==> src/rtl/vga_frame_scheduler_if.sv <==
// Board-side bundle for the frame scheduler: sync, buttons and switches in,
// committed square position, background and status out.
interface vga_frame_scheduler_if;
    logic       iVS;
    logic       btn_up;
    logic       btn_down;
    logic       btn_left;
    logic       btn_right;
    logic       sw_black;
    logic       sw_white;
    logic       sw_blue;
    logic       sw_red;
    logic       sw_green;
    logic [9:0] player_x;
    logic [9:0] player_y;
    logic [2:0] bg_index;
    logic       frame_tick;
    logic       busy;

    // Board / stimulus side.
    modport master (
        output iVS, btn_up, btn_down, btn_left, btn_right,
        output sw_black, sw_white, sw_blue, sw_red, sw_green,
        input  player_x, player_y, bg_index, frame_tick, busy
    );

    // Scheduler side.
    modport slave (
        input  iVS, btn_up, btn_down, btn_left, btn_right,
        input  sw_black, sw_white, sw_blue, sw_red, sw_green,
        output player_x, player_y, bg_index, frame_tick, busy
    );
endinterface

==> src/rtl/vga_frame_scheduler.sv <==
// Frame-synchronous update controller: gathers move requests and background
// switches during the visible frame and commits the new square position and
// background only inside vertical sync, so the pixel pipeline never sees a
// mid-frame change.
module vga_frame_scheduler #(
    parameter int unsigned H_ACTIVE = 640,
    parameter int unsigned V_ACTIVE = 480,
    parameter int unsigned SQUARE   = 128,
    parameter int unsigned STEP     = 4,
    parameter int unsigned X_INIT   = 256,
    parameter int unsigned Y_INIT   = 176,
    parameter int unsigned MOVE_DIV = 1
) (
    input  logic                  iVGA_CLK,
    input  logic                  reset,
    vga_frame_scheduler_if.slave  bus
);

    localparam int unsigned       FcntW    = (MOVE_DIV > 1) ? $clog2(MOVE_DIV) : 1;
    localparam logic [FcntW-1:0]  FcntLast = FcntW'(MOVE_DIV - 1);
    localparam logic signed [10:0] XMax    = 11'(H_ACTIVE - SQUARE);
    localparam logic signed [10:0] YMax    = 11'(V_ACTIVE - SQUARE);
    localparam logic signed [10:0] Step    = 11'(STEP);

    typedef enum logic [1:0] {StIdle, StLatch, StCalc, StCommit} state_e;

    state_e             r_state;
    logic               r_vs_d;
    logic [3:0]         r_sticky;     // {right, left, down, up}
    logic [3:0]         r_req;
    logic [4:0]         r_sw_q;       // {green, red, blue, white, black}
    logic               r_move_en;
    logic [FcntW-1:0]   r_fcnt;
    logic [9:0]         r_nx;
    logic [9:0]         r_ny;
    logic [2:0]         r_nbg;
    logic [9:0]         r_player_x;
    logic [9:0]         r_player_y;
    logic [2:0]         r_bg_index;
    logic               r_frame_tick;
    logic               r_busy;

    logic [3:0]         w_btn;
    logic [4:0]         w_sw;
    logic               w_edge;
    logic signed [10:0] w_x_s;
    logic signed [10:0] w_y_s;
    logic signed [10:0] w_nx_s;
    logic signed [10:0] w_ny_s;
    logic [2:0]         w_nbg;

    assign w_btn  = {bus.btn_right, bus.btn_left, bus.btn_down, bus.btn_up};
    assign w_sw   = {bus.sw_green, bus.sw_red, bus.sw_blue, bus.sw_white, bus.sw_black};
    assign w_edge = r_vs_d & ~bus.iVS;

    // Next position: opposing requests cancel, single requests step and clamp.
    always_comb begin
        w_x_s  = $signed({1'b0, r_player_x});
        w_y_s  = $signed({1'b0, r_player_y});
        w_nx_s = w_x_s;
        w_ny_s = w_y_s;
        if (r_move_en) begin
            if (r_req[2] && !r_req[3]) begin
                w_nx_s = w_x_s - Step;
                if (w_nx_s < 11'sd0) w_nx_s = 11'sd0;
            end else if (r_req[3] && !r_req[2]) begin
                w_nx_s = w_x_s + Step;
                if (w_nx_s > XMax) w_nx_s = XMax;
            end
            if (r_req[0] && !r_req[1]) begin
                w_ny_s = w_y_s - Step;
                if (w_ny_s < 11'sd0) w_ny_s = 11'sd0;
            end else if (r_req[1] && !r_req[0]) begin
                w_ny_s = w_y_s + Step;
                if (w_ny_s > YMax) w_ny_s = YMax;
            end
        end
    end

    // Background select by fixed priority: black > white > blue > red > green.
    always_comb begin
        w_nbg = 3'd0;
        if (r_sw_q[0])      w_nbg = 3'd1;
        else if (r_sw_q[1]) w_nbg = 3'd2;
        else if (r_sw_q[2]) w_nbg = 3'd3;
        else if (r_sw_q[3]) w_nbg = 3'd4;
        else if (r_sw_q[4]) w_nbg = 3'd5;
    end

    // Update sequencer with sticky request capture and registered outputs.
    always_ff @(posedge iVGA_CLK) begin
        if (reset) begin
            r_state      <= StIdle;
            r_vs_d       <= 1'b1;
            r_sticky     <= '0;
            r_req        <= '0;
            r_sw_q       <= '0;
            r_move_en    <= 1'b0;
            r_fcnt       <= '0;
            r_nx         <= 10'(X_INIT);
            r_ny         <= 10'(Y_INIT);
            r_nbg        <= 3'd0;
            r_player_x   <= 10'(X_INIT);
            r_player_y   <= 10'(Y_INIT);
            r_bg_index   <= 3'd0;
            r_frame_tick <= 1'b0;
            r_busy       <= 1'b0;
        end else begin
            r_vs_d       <= bus.iVS;
            r_frame_tick <= 1'b0;
            if (r_state != StLatch) r_sticky <= r_sticky | w_btn;
            unique case (r_state)
                StIdle: begin
                    // Edges seen in any other state are deliberately dropped.
                    if (w_edge) begin
                        r_state      <= StLatch;
                        r_frame_tick <= 1'b1;
                        r_busy       <= 1'b1;
                    end
                end
                StLatch: begin
                    r_req  <= r_sticky | w_btn;
                    r_sw_q <= w_sw;
                    if (r_fcnt == FcntLast) begin
                        r_move_en <= 1'b1;
                        r_fcnt    <= '0;
                        r_sticky  <= '0;
                    end else begin
                        // Non-move frame: requests carry over to the next move frame.
                        r_move_en <= 1'b0;
                        r_fcnt    <= r_fcnt + 1'b1;
                        r_sticky  <= r_sticky | w_btn;
                    end
                    r_state <= StCalc;
                end
                StCalc: begin
                    r_nx    <= w_nx_s[9:0];
                    r_ny    <= w_ny_s[9:0];
                    r_nbg   <= w_nbg;
                    r_state <= StCommit;
                end
                StCommit: begin
                    r_player_x <= r_nx;
                    r_player_y <= r_ny;
                    r_bg_index <= r_nbg;
                    r_busy     <= 1'b0;
                    r_state    <= StIdle;
                end
                default: r_state <= StIdle;
            endcase
        end
    end

    assign bus.player_x   = r_player_x;
    assign bus.player_y   = r_player_y;
    assign bus.bg_index   = r_bg_index;
    assign bus.frame_tick = r_frame_tick;
    assign bus.busy       = r_busy;

endmodule

==> src/flat_wrapper.sv <==
// flat-port wrapper written by rule: the top's interface ports become plain ports
module vga_frame_scheduler_flat 
#(
    parameter int unsigned H_ACTIVE = 640,
    parameter int unsigned V_ACTIVE = 480,
    parameter int unsigned SQUARE   = 128,
    parameter int unsigned STEP     = 4,
    parameter int unsigned X_INIT   = 256,
    parameter int unsigned Y_INIT   = 176,
    parameter int unsigned MOVE_DIV = 1
)
  (iVGA_CLK, reset, bus_iVS, bus_btn_up, bus_btn_down, bus_btn_left, bus_btn_right, bus_sw_black, bus_sw_white, bus_sw_blue, bus_sw_red, bus_sw_green, bus_player_x, bus_player_y, bus_bg_index, bus_frame_tick, bus_busy);
  vga_frame_scheduler_if bus_i ();
  input  logic iVGA_CLK;
  input  logic reset;
  input wire logic [$bits(bus_i.iVS)-1:0] bus_iVS;
  input wire logic [$bits(bus_i.btn_up)-1:0] bus_btn_up;
  input wire logic [$bits(bus_i.btn_down)-1:0] bus_btn_down;
  input wire logic [$bits(bus_i.btn_left)-1:0] bus_btn_left;
  input wire logic [$bits(bus_i.btn_right)-1:0] bus_btn_right;
  input wire logic [$bits(bus_i.sw_black)-1:0] bus_sw_black;
  input wire logic [$bits(bus_i.sw_white)-1:0] bus_sw_white;
  input wire logic [$bits(bus_i.sw_blue)-1:0] bus_sw_blue;
  input wire logic [$bits(bus_i.sw_red)-1:0] bus_sw_red;
  input wire logic [$bits(bus_i.sw_green)-1:0] bus_sw_green;
  output wire logic [$bits(bus_i.player_x)-1:0] bus_player_x;
  output wire logic [$bits(bus_i.player_y)-1:0] bus_player_y;
  output wire logic [$bits(bus_i.bg_index)-1:0] bus_bg_index;
  output wire logic [$bits(bus_i.frame_tick)-1:0] bus_frame_tick;
  output wire logic [$bits(bus_i.busy)-1:0] bus_busy;
  assign bus_i.iVS = bus_iVS;
  assign bus_i.btn_up = bus_btn_up;
  assign bus_i.btn_down = bus_btn_down;
  assign bus_i.btn_left = bus_btn_left;
  assign bus_i.btn_right = bus_btn_right;
  assign bus_i.sw_black = bus_sw_black;
  assign bus_i.sw_white = bus_sw_white;
  assign bus_i.sw_blue = bus_sw_blue;
  assign bus_i.sw_red = bus_sw_red;
  assign bus_i.sw_green = bus_sw_green;
  assign bus_player_x = bus_i.player_x;
  assign bus_player_y = bus_i.player_y;
  assign bus_bg_index = bus_i.bg_index;
  assign bus_frame_tick = bus_i.frame_tick;
  assign bus_busy = bus_i.busy;
  vga_frame_scheduler #(.H_ACTIVE(H_ACTIVE), .V_ACTIVE(V_ACTIVE), .SQUARE(SQUARE), .STEP(STEP), .X_INIT(X_INIT), .Y_INIT(Y_INIT), .MOVE_DIV(MOVE_DIV)) u_core (.iVGA_CLK(iVGA_CLK), .reset(reset), .bus(bus_i));
endmodule
==> config.mk <==
export PLATFORM = asap7
export DESIGN_NAME = vga_frame_scheduler_flat
export DESIGN_NICKNAME = d
export VERILOG_FILES = /design/src/rtl/vga_frame_scheduler_if.sv /design/src/rtl/vga_frame_scheduler.sv /design/src/flat_wrapper.sv
export SDC_FILE = /design/constraint.sdc
export NUM_CORES = 1
export LEC_CHECK = 0
export ABC_AREA = 1
export BUFFER_PORTS_ARGS = -buffer_cell BUFx2_ASAP7_75t_R
export CORE_MARGIN = 1
export CORE_UTILIZATION = 50
export CORNER = TC
export CTS_CLUSTER_DIAMETER = 20
export DETAILED_ROUTE_END_ITERATION = 10
export GPL_TIMING_DRIVEN = 0
export PLACE_DENSITY = 0.71
export SKIP_LAST_GASP = 1
export SYNTH_ARGS = -nofsm -noshare
export SYNTH_HDL_FRONTEND = slang
export SYNTH_SLANG_ARGS = --single-unit
==> constraint.sdc <==
# times in ps, capacitances in fF
create_clock -name iVGA_CLK -period 350 [get_ports iVGA_CLK]
set_input_delay 70 -clock iVGA_CLK [delete_from_list [all_inputs] [get_ports iVGA_CLK]]
set_output_delay 70 -clock iVGA_CLK [all_outputs]
set_load 10 [all_outputs]
==> results of run 1 <==
[critical path: stages, from the launching register on]
cell and delay [ps]:
DFFHQNx1 75, INVx1 47, BUFx2 51
[sequential cells by signal, indices dropped and copies added, names as in the netlist]
register               flops
u_core.r_state             2
u_core.r_sticky            4
u_core.r_nbg               3
u_core.r_ny               10
u_core.r_sw_q              5
u_core.bus.bg_index        3
u_core.bus.busy            1
u_core.r_req               4
u_core.bus.player_y       10
u_core.bus.player_x       10
u_core.bus.frame_tick      1
u_core.r_nx               10
u_core.r_move_en           1
u_core.r_vs_d              1
[final cells by class]
type / count / share of cell area
repair buffers: 35 / 0.0407
clock buffers: 15 / 0.0339
plain buffers: 33 / 0.0504
flip-flops and latches: 65 / 0.302
well taps: 76 / 0.0353
inverters: 52 / 0.0388
multi-input cells: 299 / 0.498
clock inverters: 1 / 0.00116
[stage by stage]
step                total power (W)  hold slack [ps]
floorplan                  0.000346             51.4
global placement           0.000361             55.3
detailed placement         0.000362             56.0
CTS                        0.000550             20.3
global route               0.000563             15.1
finish                     0.000550             22.3
[cells in the mapped netlist, drive strengths merged, types with 9 or more instances]
master,instances,area (um^2)
OA21,26,2.65
INV,52,2.43
AND2,9,0.962
OAI21,23,2.68
AND3,14,1.24
OR3,11,0.962
DFFHQN,65,19.0
OA211,13,1.52
AOI21,46,5.37
AO21,70,6.15
NAND2,25,2.19
BUF,33,3.16
XOR2,11,1.78
NOR2,38,3.67
[power groups by stage]
stage / Clock (W) / Combinational, W / Sequential, W
after detailed placement: 0 / 0.000111 / 0.000251
final: 0.000197 / 0.000112 / 0.000241
after global routing: 0.000205 / 0.000116 / 0.000242
after global placement: 0 / 0.000110 / 0.000251
after floorplan: 0 / 0.0000953 / 0.000250
after CTS: 0.000197 / 0.000111 / 0.000241
[path summary, 6_finish.rpt]
check / startpoint / cells past startpoint / endpoint / slack (ps)
hold / removal: bus_sw_blue / 2 / u_core.r_sw_q[2]$_SDFFE_PP0P_ / 22
setup reg to reg: u_core.bus.player_x[2]$_SDFFE_PP0P_ / 9 / u_core.r_nx[5]$_SDFFE_PP0P_ / 39
hold reg to reg: u_core.bus.player_y[1]$_SDFFE_PP0P_ / 1 / u_core.bus.player_y[1]$_SDFFE_PP0P_ / 55
setup / recovery: u_core.bus.player_x[9]$_SDFFE_PP0P_ / 2 / bus_player_x[9] / 39
[logic make-up (layout without fill, tap and decap cells)]
group,Yosys count,in the layout,synth area share
AO/OA/AOI/OAI,184,184,0.347
AND/OR/NAND/NOR,104,104,0.181
buffers and inverters,85,136,0.100
flip-flops,65,65,0.340
XOR/XNOR,11,11,0.0319
[layer usage]
| layer | routed length, um | part of all wire |
|---|---|---|
| M3 | 548 | 0.49 |
| M2 | 446 | 0.40 |
| M4 | 90 | 0.081 |
| M6 | 0 | 0 |
| M7 | 0 | 0 |
| M5 | 25 | 0.023 |
==> results.toml, run 1 <==
[grt]
grt_pass1_wl_um = 1800
grtUsagem3 = 0.175
m2_usage = 0.202
grt_overflow_total = 0
grt_max_degree = 12
grt_usage = 0.0876
use_m4 = 0.0271
grt-busiest-layer = "M2"
grt_pass1_vias = 3761

[placement]
place_hpwl_um = 820
gp_congestion = 0.550
dp_slack_ps = 46.3
dp.cells = 560
port_buffers = 35
placed_area_um2 = 60.5

[clock_network]
post_cts_resized = 0
cts_buffers = 9
cts_setup_buffers = 0
h-tree-depth = 3
clkSinkCount = 65
ctsRootBufferMaster = "BUFx2"
cts_tree = "done"
clk_latency_ps = 65
clkSlewWorstSetupHoldPaths_ps = 35
postCtsHoldBufs = 0
cts_buffer_depth = 2

[cells_and_area]
design_area_um2 = 62.7
final_common_cell = "AO21x1"
antennaDiodeCount = 0
fill_cells = 604
multi_input_area_um2 = 31.2
utilization = 0.581
final-instance-count-excl-fill = 576
final_cell_mix = "68 x AO21x1, 65 x BUFx2, 65 x DFFHQNx1"
register_area_um2 = 19.0
layout-drive-gt1-share = 0.322
syn2layout_area_growth_pct = 12.5
nNetsFinal = 507

[pwr]
ir_worst_vdd_mv = 3.32
p_seq_frac = 0.439
intPower_w = 0.000393
switching_share = 0.286
power_density_mw_per_mm2 = 8770
power.share.combinational = 0.203
clockPowerShare = 0.358
power.switching_w = 0.000157
leakage_nw = 61.5

[timing]
max_freq_mhz = 3220
timing.final.ws_setup_ps = 39.1
skew_ps = 6.06
fin_crit_sh = 0.888
drv_slew = 0
maxSlewHeadroom = 0.737
setup_tns_ps = 0
setup_viol = 0
fin_crit_ps = 311
finalHoldViolCount = 0
rsz0062_at_grt = "no"
tightest_slew_ps = 84.0

[worst_setup_path]
crit_fanout = 7
worstSetupEndpointType = "output port"
startpoint_type = "flip-flop"
crit_type = "flip-flop to output port"
worstPathRequired_ps = 280
crit_arrival_ps = 241

[synthesis]
yosys_warnings = 1
syn_area_um2 = 55.8
synth_flop_cell = "DFFHQNx1"
synth.net_count = 461
synth.distinct_cells = 38
ys_ff_latch = 65
synthCells = 449
seq_area_frac_synth = 0.340
synth.avg_cell_area_um2 = 0.124
synthArstFlopShare = 0

[routing]
post-route-drc-count = 0
routed_wl_um = 1110
firstDrtPassIters = 3
postRouteAntennaNets = 0
drtIter0Drc = 67
via_count = 3983
wl_per_cell_um = 1.93
viasPerCell = 6.91

[floorplan]
die_h_um = 12.6
start_util = 0.516
die_w_um = 12.6
ios = 37
num_rows = 38
core_um2 = 108
die_area_um2 = 158

[run]
max-cap-violations = 0

[run_status]
status = "completed"

[hold_path]
hp-class = "input port to flip-flop"
No activity file was read; power rests on OpenSTA's default activity.
==> inputs of run 2 (changes only) <==
--- a/config.mk
+++ b/config.mk
@@ -8,13 +8,13 @@
 export ABC_AREA = 1
 export BUFFER_PORTS_ARGS = -buffer_cell BUFx2_ASAP7_75t_R
 export CORE_MARGIN = 1
-export CORE_UTILIZATION = 50
+export CORE_UTILIZATION = 30
 export CORNER = TC
 export CTS_CLUSTER_DIAMETER = 20
 export DETAILED_ROUTE_END_ITERATION = 10
 export GPL_TIMING_DRIVEN = 0
-export PLACE_DENSITY = 0.71
 export SKIP_LAST_GASP = 1
 export SYNTH_ARGS = -nofsm -noshare
 export SYNTH_HDL_FRONTEND = slang
 export SYNTH_SLANG_ARGS = --single-unit
+export TNS_END_PERCENT = 100
==> results.toml, run 2 (synthesized netlist as in run 1, its figures left out) <==
[run_status]
status = "completed"

[clock_network]
cts_setup_buffers = 0
postCtsHoldBufs = 0
cts_tree = "done"
clkSinkCount = 65
ctsRootBufferMaster = "BUFx4"
cts_buffer_depth = 2
clkSlewWorstSetupHoldPaths_ps = 22
post_cts_resized = 0
h-tree-depth = 3
cts_buffers = 9
clk_latency_ps = 63

[worst_setup_path]
startpoint_type = "flip-flop"
critical_path.max_stage_delay_ps = 69
crit_type = "flip-flop to flip-flop"
worstSetupEndpointType = "flip-flop"
worstPathRequired_ps = 399
worstRegToRegCells = 9
cp_cell_sequence = "NAND2x1 > NOR2x1 > NAND2x1 > NOR2x1 > AND3x1 > AO21x2 > AO21x1 > AO21x1 > AOI21x1"
worstReg2RegStart = "u_core.bus.player_x[2]$_SDFFE_PP0P_"
crit_arrival_ps = 359
crit_fanout = 4
rr_endpoint = "u_core.r_nx[5]$_SDFFE_PP0P_"
slowest_stage = "DFFHQNx1"
r2r_setup_slack_ps = 40
endpoint = "u_core.r_nx[5]$_SDFFE_PP0P_"
cp-startpoint = "u_core.bus.player_x[2]$_SDFFE_PP0P_"

[timing]
rsz0062_at_grt = "no"
tightest_slew_ps = 91.8
max_freq_mhz = 3220
drv_slew = 0
fin_crit_ps = 310
setup_tns_ps = 0
setup_viol = 0
fin_crit_sh = 0.886
finalHoldViolCount = 0
skew_ps = 4.59
maxSlewHeadroom = 0.713

[routing]
drtIter0Drc = 62
viasPerCell = 6.58
post-route-drc-count = 0
wl_per_cell_um = 1.96
firstDrtPassIters = 4
via_count = 3945
routed_wl_um = 1180
postRouteAntennaNets = 0

[pwr]
power_density_mw_per_mm2 = 8580
leakage_nw = 61.3
ir_worst_vdd_mv = 2.51

[grt]
grt_overflow_total = 0
grt_usage = 0.0605
grt_pass1_wl_um = 1870
grt_pass1_vias = 3794
grt_max_degree = 12

[floorplan]
die_w_um = 15.6
ios = 37
die_area_um2 = 244
core_um2 = 184
num_rows = 50
start_util = 0.304
die_h_um = 15.6

[cells_and_area]
layout-drive-gt1-share = 0.322
final_common_cell = "AO21x1"
final_cell_mix = "68 x AO21x1, 65 x DFFHQNx1, 57 x BUFx2"
antennaDiodeCount = 0
syn2layout_area_growth_pct = 13.5
nNetsFinal = 507
fill_cells = 885
final-instance-count-excl-fill = 600

[placement]
place_hpwl_um = 901
gp_congestion = 0.542
dp.cells = 584
port_buffers = 35

[run]
max-cap-violations = 0

[hold_path]
hp-class = "input port to flip-flop"
hold_path_startpoint = "bus_sw_green"
==> run 2: changes by cell type in the layout (fill, tap and decap cells not counted) <==
cell | previous run | this run
INVx5 | 0 | 1
BUFx4 | 1 | 10
BUFx2 | 65 | 57
BUFx24 | 2 | 1
BUFx4f | 2 | 1
==> run 2: metal layers <==
layer,global-route usage,wire length (um)
M4,0.0166,76
M6,0,0
M5,0.0176,27
M2,0.139,497
M3,0.121,573
M7,0,0
==> run 2: stage by stage <==
| step | instance area [um^2] | hold slack, ps | power (W) | setup WS, ps | utilization |
|---|---|---|---|---|---|
| after floorplan | 55.8 | 51.4 | 0.000346 | 41.5 | - |
| after global placement | 61.2 | 53.6 | 0.000362 | 45.6 | 0.333 |
| after detailed placement | 61.2 | 54.0 | 0.000363 | 40.4 | 0.333 |
| after CTS | 63.3 | 26.0 | 0.000545 | 41.3 | 0.345 |
| after global routing | 63.3 | 23.2 | 0.000559 | 30.4 | 0.345 |
| final | 63.3 | 28.5 | 0.000543 | 39.8 | 0.345 |
==> run 2: final cells by class <==
| cell class | instances | area, um^2 | area share |
|---|---|---|---|
| multi-input cells | 299 | 31.2 | 0.493 |
| flip-flops and latches | 65 | 19.0 | 0.299 |
| plain buffers | 33 | 3.16 | 0.0500 |
| well taps | 100 | 2.92 | 0.0461 |
| repair buffers | 35 | 2.55 | 0.0403 |
| inverters | 52 | 2.43 | 0.0385 |
| clock buffers | 14 | 1.91 | 0.0302 |
| clock inverters | 2 | 0.175 | 0.00276 |
==> run 2: critical path, delay by kind of cell, from the launching register on <==
kind | cells | cell delay [ps]
DFF | 1 | 69
and+or+nand+nor | 5 | 127
AOI/OAI and AO/OA | 4 | 98
==> run 2: worst min-delay path by stage <==
stage	to	slack (ps)	depth (start not counted)
after floorplan	u_core.bus.bg_index[2]$_SDFFE_PP0P_	51	1
after global placement	u_core.bus.bg_index[2]$_SDFFE_PP0P_	54	1
after detailed placement	u_core.bus.bg_index[2]$_SDFFE_PP0P_	54	1
after CTS	u_core.r_sw_q[4]$_SDFFE_PP0P_	26	2
after global routing	u_core.r_sw_q[4]$_SDFFE_PP0P_	23	2
final	u_core.r_sw_q[4]$_SDFFE_PP0P_	29	2
==> run 2: power breakdown <==
part | switching [W] | internal, W | total (W)
Sequential | 0.00000746 | 0.000235 | 0.000242
Combinational | 0.0000680 | 0.0000438 | 0.000112
Clock | 0.0000830 | 0.000107 | 0.000190
==> inputs of run 3 (changes only) <==
--- a/config.mk
+++ b/config.mk
@@ -13,6 +13,7 @@
 export CTS_CLUSTER_DIAMETER = 20
 export DETAILED_ROUTE_END_ITERATION = 10
 export GPL_TIMING_DRIVEN = 0
+export RECOVER_POWER = 50
 export SKIP_LAST_GASP = 1
 export SYNTH_ARGS = -nofsm -noshare
 export SYNTH_HDL_FRONTEND = slang
==> results.toml, run 3 (synthesized netlist as in run 1, its figures left out) <==
[run_status]
status = "completed"

[clock_network]
cts_setup_buffers = 0
cts_buffer_depth = 2
clkSlewWorstSetupHoldPaths_ps = 23
postCtsHoldBufs = 0
cts_buffers = 9
cts_tree = "done"
clk_latency_ps = 63
post_cts_resized = 0
ctsRootBufferMaster = "BUFx4"
h-tree-depth = 3
clkSinkCount = 65

[worst_setup_path]
worstSetupEndpointType = "flip-flop"
worstPathRequired_ps = 399
crit_family = "simple AND/OR/NAND/NOR gates"
cp_num_buf_inv = 0
critical_path.max_stage_delay_ps = 69
slowest_stage = "DFFHQNx1"
cp_cell_sequence = "NAND2x1 > NOR2x1 > NAND2x1 > NOR2x1 > AND3x1 > AO21x2 > AO21x1 > AO21x1 > AOI21x1"
crit_fanout = 4
crit_arrival_ps = 359
startpoint_type = "flip-flop"
crit_type = "flip-flop to flip-flop"

[timing]
finalHoldViolCount = 0
maxSlewHeadroom = 0.713
skew_ps = 4.46
drv_slew = 0
setup_tns_ps = 0
fin_crit_sh = 0.885
max_freq_mhz = 3230
rsz0062_at_grt = "no"
fin_crit_ps = 310
setup_viol = 0
tightest_slew_ps = 92.0

[routing]
drtIter0Drc = 59
post-route-drc-count = 0
wl_per_cell_um = 1.96
firstDrtPassIters = 3
routed_wl_um = 1180
viasPerCell = 6.61
via_count = 3967
postRouteAntennaNets = 0

[grt]
grt_pass1_wl_um = 1870
grt_overflow_total = 0
grt_max_degree = 12
grt_pass1_vias = 3794
grt_usage = 0.0605

[placement]
port_buffers = 35
place_hpwl_um = 901
gp_congestion = 0.542

[hold_path]
hp-class = "input port to flip-flop"

[cells_and_area]
final_common_cell = "AO21x1"
register_area_um2 = 19.0
syn2layout_area_growth_pct = 13.1
utilization = 0.343
antennaDiodeCount = 0
nNetsFinal = 507
fill_cells = 882
multi_input_area_um2 = 31.2
layout-drive-gt1-share = 0.322
final_cell_mix = "68 x AO21x1, 65 x DFFHQNx1, 61 x BUFx2"

[pwr]
intPower_w = 0.000384
power.switching_w = 0.000158
ir_worst_vdd_mv = 2.51
switching_share = 0.292
power_density_mw_per_mm2 = 8600
power.share.combinational = 0.205
leakage_nw = 60.5
clockPowerShare = 0.349
p_seq_frac = 0.446

[floorplan]
core_um2 = 184
start_util = 0.304
die_w_um = 15.6
ios = 37
die_h_um = 15.6
die_area_um2 = 244
num_rows = 50

[run]
max-cap-violations = 0
[run 3: through the flow]
| stage | instance area [um^2] | hold WS (ps) | std cells | setup WS (ps) | total power (W) |
|---|---|---|---|---|---|
| final | 63.1 | 28.2 | 600 | 40.1 | 0.000543 |
| after global routing | 63.1 | 23.2 | 600 | 30.4 | 0.000558 |
| after CTS | 63.3 | 26.0 | 600 | 41.3 | 0.000545 |
| after detailed placement | 61.2 | 54.0 | 584 | 40.4 | 0.000363 |
| after global placement | 61.2 | 53.6 | 584 | 45.6 | 0.000362 |
| after floorplan | 55.8 | 51.4 | 449 | 41.5 | 0.000346 |
[run 3: cell type report]
| cell class | instances | share of cell area |
|---|---|---|
| Buffer | 33 | 0.0465 |
| Multi-Input combinational cell | 299 | 0.495 |
| Sequential cell | 65 | 0.300 |
| Tap cell | 100 | 0.0462 |
| Clock buffer | 14 | 0.0303 |
| Timing Repair Buffer | 35 | 0.0404 |
| Inverter | 52 | 0.0386 |
| Clock inverter | 2 | 0.00277 |
[run 3: worst register-to-register path: stages, from the launching register on]
cell and delay, ps:
DFFHQNx1 69, NAND2x1 35, NOR2x1 18, NAND2x1 22, NOR2x1 26, AND3x1 29
AO21x2 38, AO21x1 26, AO21x1 23, AOI21x1 13
[run 3: routing by layer]
layer / share of wire / global-route usage / routed length, um
M2: 0.43 / 0.139 / 501
M3: 0.49 / 0.121 / 574
M4: 0.063 / 0.0166 / 74
M5: 0.023 / 0.0176 / 27
M6: 0 / 0 / 0
M7: 0 / 0 / 0
[run 3: final timing paths]
path / start / end / slack (ps) / cells past startpoint
worst max register to register: u_core.bus.player_x[2]$_SDFFE_PP0P_ / u_core.r_nx[5]$_SDFFE_PP0P_ / 40 / 9
worst max-delay path: u_core.bus.player_x[2]$_SDFFE_PP0P_ / u_core.r_nx[5]$_SDFFE_PP0P_ / 40 / 9
worst min-delay path: bus_sw_green / u_core.r_sw_q[4]$_SDFFE_PP0P_ / 28 / 2
worst min register to register: u_core.bus.bg_index[2]$_SDFFE_PP0P_ / u_core.bus.bg_index[2]$_SDFFE_PP0P_ / 53 / 1
[run 3: power by group through the flow]
stage                     Clock [W]  Sequential, W  Combinational (W)
after floorplan                   0       0.000250          0.0000953
after global placement            0       0.000251           0.000111
after detailed placement          0       0.000251           0.000112
after CTS                  0.000191       0.000242           0.000112
after global routing       0.000200       0.000243           0.000116
final                      0.000190       0.000242           0.000111
